<file path="config.mk">
export PLATFORM = ihp-sg13g2
export DESIGN_NAME = req_gnt_arbiter
export DESIGN_NICKNAME = d
export VERILOG_FILES = /design/src/rtl/req_gnt_arbiter.sv
export SDC_FILE = /design/constraint.sdc
export NUM_CORES = 1
export LEC_CHECK = 0
export ABC_AREA = 1
export BUFFER_PORTS_ARGS = -buffer_cell sg13g2_buf_4
export CORE_AREA = 18 18 81 84
export DETAILED_ROUTE_END_ITERATION = 8
export DIE_AREA = 0 0 99 102
export PLACE_DENSITY = 0.69
export SYNTH_ARGS = -nofsm -noshare
export SYNTH_HDL_FRONTEND = slang
export SYNTH_SLANG_ARGS = --single-unit
</file>
<file path="constraint.sdc">
create_clock -name clk -period 1.53 [get_ports clk]
set_clock_uncertainty 0.2 [all_clocks]
set_input_delay 0.2295 -clock clk [delete_from_list [all_inputs] [get_ports clk]]
set_output_delay 0.2295 -clock clk [all_outputs]
set_load 0.02 [all_outputs]
</file>
<file path="src/rtl/req_gnt_arbiter.sv">
// Round-robin request/grant arbiter with a bounded hold time per grant.
// A grant ends on request drop or on MAX_HOLD expiry. Every release inserts one idle cycle.
module req_gnt_arbiter #(
  parameter int NUM_REQ  = 4,
  parameter int MAX_HOLD = 8
) (
  input  logic                       clk,
  input  logic                       reset_n,
  input  logic [NUM_REQ-1:0]         req,
  output logic [NUM_REQ-1:0]         gnt,
  output logic [$clog2(NUM_REQ)-1:0] gnt_id,
  output logic                       busy,
  output logic                       preempt
);

  localparam int IDW = $clog2(NUM_REQ);
  localparam int HCW = $clog2(MAX_HOLD + 1);

  localparam logic [0:0] IDLE  = 1'b0;
  localparam logic [0:0] GRANT = 1'b1;

  localparam logic [HCW-1:0] HOLD_MAX = HCW'(MAX_HOLD);
  localparam logic [IDW-1:0] LAST_RST = IDW'(NUM_REQ - 1);
  localparam logic [HCW:0]   RUN_MAX  = (HCW + 1)'(MAX_HOLD);

  logic [0:0]         r_state;
  logic [NUM_REQ-1:0] r_gnt;
  logic [IDW-1:0]     r_gnt_id;
  logic [IDW-1:0]     r_last;
  logic [HCW-1:0]     r_hold_cnt;
  logic               r_preempt;
  logic [HCW:0]       r_run;

  logic [IDW-1:0]     w_winner;
  logic [IDW-1:0]     w_idx;
  logic               w_any_req;
  logic               w_owner_req;

  // The search runs from the farthest offset down to the nearest one.
  // The last match written is therefore the first asserted requester after r_last.
  always_comb begin
    w_winner = '0;
    w_idx    = '0;
    for (int off = NUM_REQ; off >= 1; off--) begin
      w_idx = IDW'((int'(r_last) + off) % NUM_REQ);
      if (req[w_idx]) begin
        w_winner = w_idx;
      end
    end
  end

  assign w_any_req   = |req;
  assign w_owner_req = req[r_gnt_id];

  always_ff @(posedge clk or negedge reset_n) begin
    if (!reset_n) begin
      r_state    <= IDLE;
      r_gnt      <= '0;
      r_gnt_id   <= '0;
      r_last     <= LAST_RST;
      r_hold_cnt <= '0;
      r_preempt  <= 1'b0;
    end else begin
      r_preempt <= 1'b0;
      case (r_state)
        IDLE: begin
          if (w_any_req) begin
            r_state    <= GRANT;
            r_gnt      <= NUM_REQ'(1) << w_winner;
            r_gnt_id   <= w_winner;
            r_hold_cnt <= HCW'(1);
          end
        end
        GRANT: begin
          if (!w_owner_req) begin
            r_state    <= IDLE;
            r_gnt      <= '0;
            r_last     <= r_gnt_id;
            r_hold_cnt <= '0;
          end else if (r_hold_cnt < HOLD_MAX) begin
            r_hold_cnt <= r_hold_cnt + HCW'(1);
          end else begin
            r_state    <= IDLE;
            r_gnt      <= '0;
            r_last     <= r_gnt_id;
            r_hold_cnt <= '0;
            r_preempt  <= 1'b1;
          end
        end
        default: r_state <= IDLE;
      endcase
    end
  end

  assign gnt     = r_gnt;
  assign gnt_id  = r_gnt_id;
  assign busy    = (r_state == GRANT);
  assign preempt = r_preempt;

  // Independent count of consecutive granted cycles, used only by the hold-time property.
  always_ff @(posedge clk or negedge reset_n) begin
    if (!reset_n) begin
      r_run <= '0;
    end else if (r_gnt == '0) begin
      r_run <= '0;
    end else if (r_run <= RUN_MAX) begin
      r_run <= r_run + (HCW + 1)'(1);
    end
  end

  a_gnt_onehot: assert property (@(posedge clk) disable iff (!reset_n) $onehot0(r_gnt));

  a_hold_limit: assert property (@(posedge clk) disable iff (!reset_n) r_run <= RUN_MAX);

  a_preempt_release: assert property (@(posedge clk) disable iff (!reset_n)
    r_preempt |-> (($past(r_gnt) != '0) && (r_gnt == '0)));

  for (genvar i = 0; i < NUM_REQ; i++) begin : g_rise_chk
    a_rise_needs_req: assert property (@(posedge clk) disable iff (!reset_n)
      $rose(r_gnt[i]) |-> $past(req[i]));
  end

endmodule

</file>
==> results.ini <==
[hold_path]
hold_path_class = primary input to async pin

[synthesis]
yosys-top-cells-area = dfrbpq_1, nand2_1, nand3_1
synth_area_mm2 = 0.00164
ys_seq_area_share_pct = 41.9
synth.avg_cell_area_um2 = 12.4
synth.net_count = 138
yosys.area.top_type = dfrbpq_1
synth_cells = 132
ys_types = 18
synth_seq_cells = 14
synth_top_cell_area_share_pct = 41.9
yosysWarnings = 1

[sta]
rsz0062_at_grt = false
drv_fanout = 0
slew_headroom_pct = 92.2
hold_violations = 0
hold_slack_ns = 0.0638
worst_pin_slew_ns = 0.195
setup_slack_ns = 0.167
period_share_pct = 89.1
fmax_mhz = 734
finalSetupTns_ns = 0
final.min_clock_period_ns = 1.36
setup_viol = 0
drv_slew = 0

[die]
die_y_um = 102
initial_core_util_pct = 40.9
die_width_um = 99
taps = 0
num_io_pins = 14
rows = 17
core_mm2 = 0.00401
die_area_mm2 = 0.0101

[worst_setup_path]
critPathRequiredTime_ns = 1.40
worstPathArrival_ns = 1.23
cp_max_fo = 7
critPathCaptureType = flip-flop
start_kind = flip-flop
r2r_slack_ns = 0.17
path_class = flip-flop to flip-flop
reg2reg_depth = 9

[pwr]
clockPowerShare_pct = 6.8
netSwitchingFraction_pct = 38.4
p_int_mw = 0.980
seq_power_share_pct = 46.4
vdd_drop_max_mv = 3.71
combPwrFrac_pct = 46.8
power_density_mw_per_mm2 = 863
p_total_mw = 1.59
p_leak_nw = 143
p_sw_mw = 0.611

[clock_tree]
cts_inserted_buffers = 3
clockBufferDepth = 2
postCtsSetupBuffers = 0
clk_pin_slew_ns = 0.08
worstSkewPairLatency_ns = 0.17
ctsHoldBuffers = 0
cts-root-buf = buf_2
htreeDepth = 1
cts_tree = built
clock_sinks = 14
cts_resized = 0

[route]
wl_per_cell_um = 19.0
drt-initial-drc-count = 60
drt-pass1-iter-count = 4
num_vias = 826
wl_um = 2830
viasPerCell = 5.54
drcViolationCount = 0
ant_nets = 0

[layout]
areaGrowthSynthToFinish_pct = 12.6
post-route-util_pct = 46.0
num_antenna_cells = 0
drive_gt1_share_pct = 16.8
n_fill_cell = 249
final_nets = 157
final_common_cell = nand2_1
mostFrequentLayoutCells = nand2_1, inv_1, dfrbpq_1, buf_4

[grt]
grt_pass1_vias = 859
antenna_found_initial = 0
grt_pass1_wl_um = 4870
track_usage_pct = 4.30
grt_overflow = 0
grt_max_degree = 9

[place]
io_buffers = 13
dpl.hpwl_um = 2310
finalWeightedCongestion = 0.479
pre_cts_ws_ns = 0.196

[status]
status = completed

[job]
cap_viol_max_count = 0

per-stage QoR:
step,area [µm²],instances
3_3_place_gp,1820,146
6_report,1850,149
4_1_cts,1850,149
5_1_grt,1850,149
2_1_floorplan,1640,132
3_5_place_dp,1820,146
registers in the layout, indices dropped and copies added, names as in the netlist:
signal      count
r_last          2
busy            1
r_hold_cnt      4
gnt_id          2
gnt             4
preempt         1
Yosys cell counts:
| cell | count |
|---|---|
| a21oi_1 | 3 |
| a22oi_1 | 1 |
| buf_8 | 1 |
| dfrbpq_1 | 14 |
| inv_1 | 14 |
| inv_2 | 2 |
| nand2_1 | 53 |
| nand2_2 | 4 |
| nand2b_1 | 2 |
| nand2b_2 | 1 |
| nand3_1 | 12 |
| nand4_1 | 1 |
| nor2_1 | 12 |
| nor2_2 | 2 |
| nor4_1 | 2 |
| o21ai_1 | 5 |
| xnor2_1 | 1 |
| xor2_1 | 2 |
cells by family after synthesis:
family	share of synthesized area [%]
simple gates	43.4
buf+inv	6.98
flops	41.9
compound gates	5.09
xor+xnor	2.66
path summary, 6_finish.rpt:
check / startpoint / endpoint
setup / recovery: r_last[0] / gnt[0]
max in group asynchronous: reset_n / r_last[0]
hold reg to reg: gnt[2] / gnt[2]
min in group clk: gnt[2] / gnt[2]
hold / removal: reset_n / gnt[2]
setup reg to reg: r_last[0] / gnt[0]
metal layers:
metal,routed length (µm),part of all wire (%),GRT usage (%)
Metal5,0,0,0
Metal4,31,1.1,0
Metal2,1500,53,10.0
Metal3,1300,46,7.40
power by group through the flow:
stage	sequential (mW)	combinational, mW	clock (mW)
after floorplan	0.759	0.525	0
after global placement	0.750	0.720	0
after detailed placement	0.751	0.739	0
after CTS	0.740	0.746	0.112
after global routing	0.755	0.849	0.123
final	0.738	0.744	0.109
final cells by class:
type,instances,area (µm²),share of cell area (%)
Multi-Input combinational cell,101,838,45.4
Timing Repair Buffer,15,203,11.0
Inverter,16,90.7,4.92
Clock buffer,3,27.2,1.47
Sequential cell,14,686,37.2
critical path, stage by stage, from the launching register on:
cell	delay, ns
dfrbpq_1	0.30
buf_1	0.17
nand2_1	0.10
a21oi_1	0.10
nor2_1	0.05
nand2_1	0.05
nand3_1	0.09
nand2_2	0.07
nand3_1	0.08
nand2_1	0.04
No activity file was read; power rests on OpenSTA's default activity.
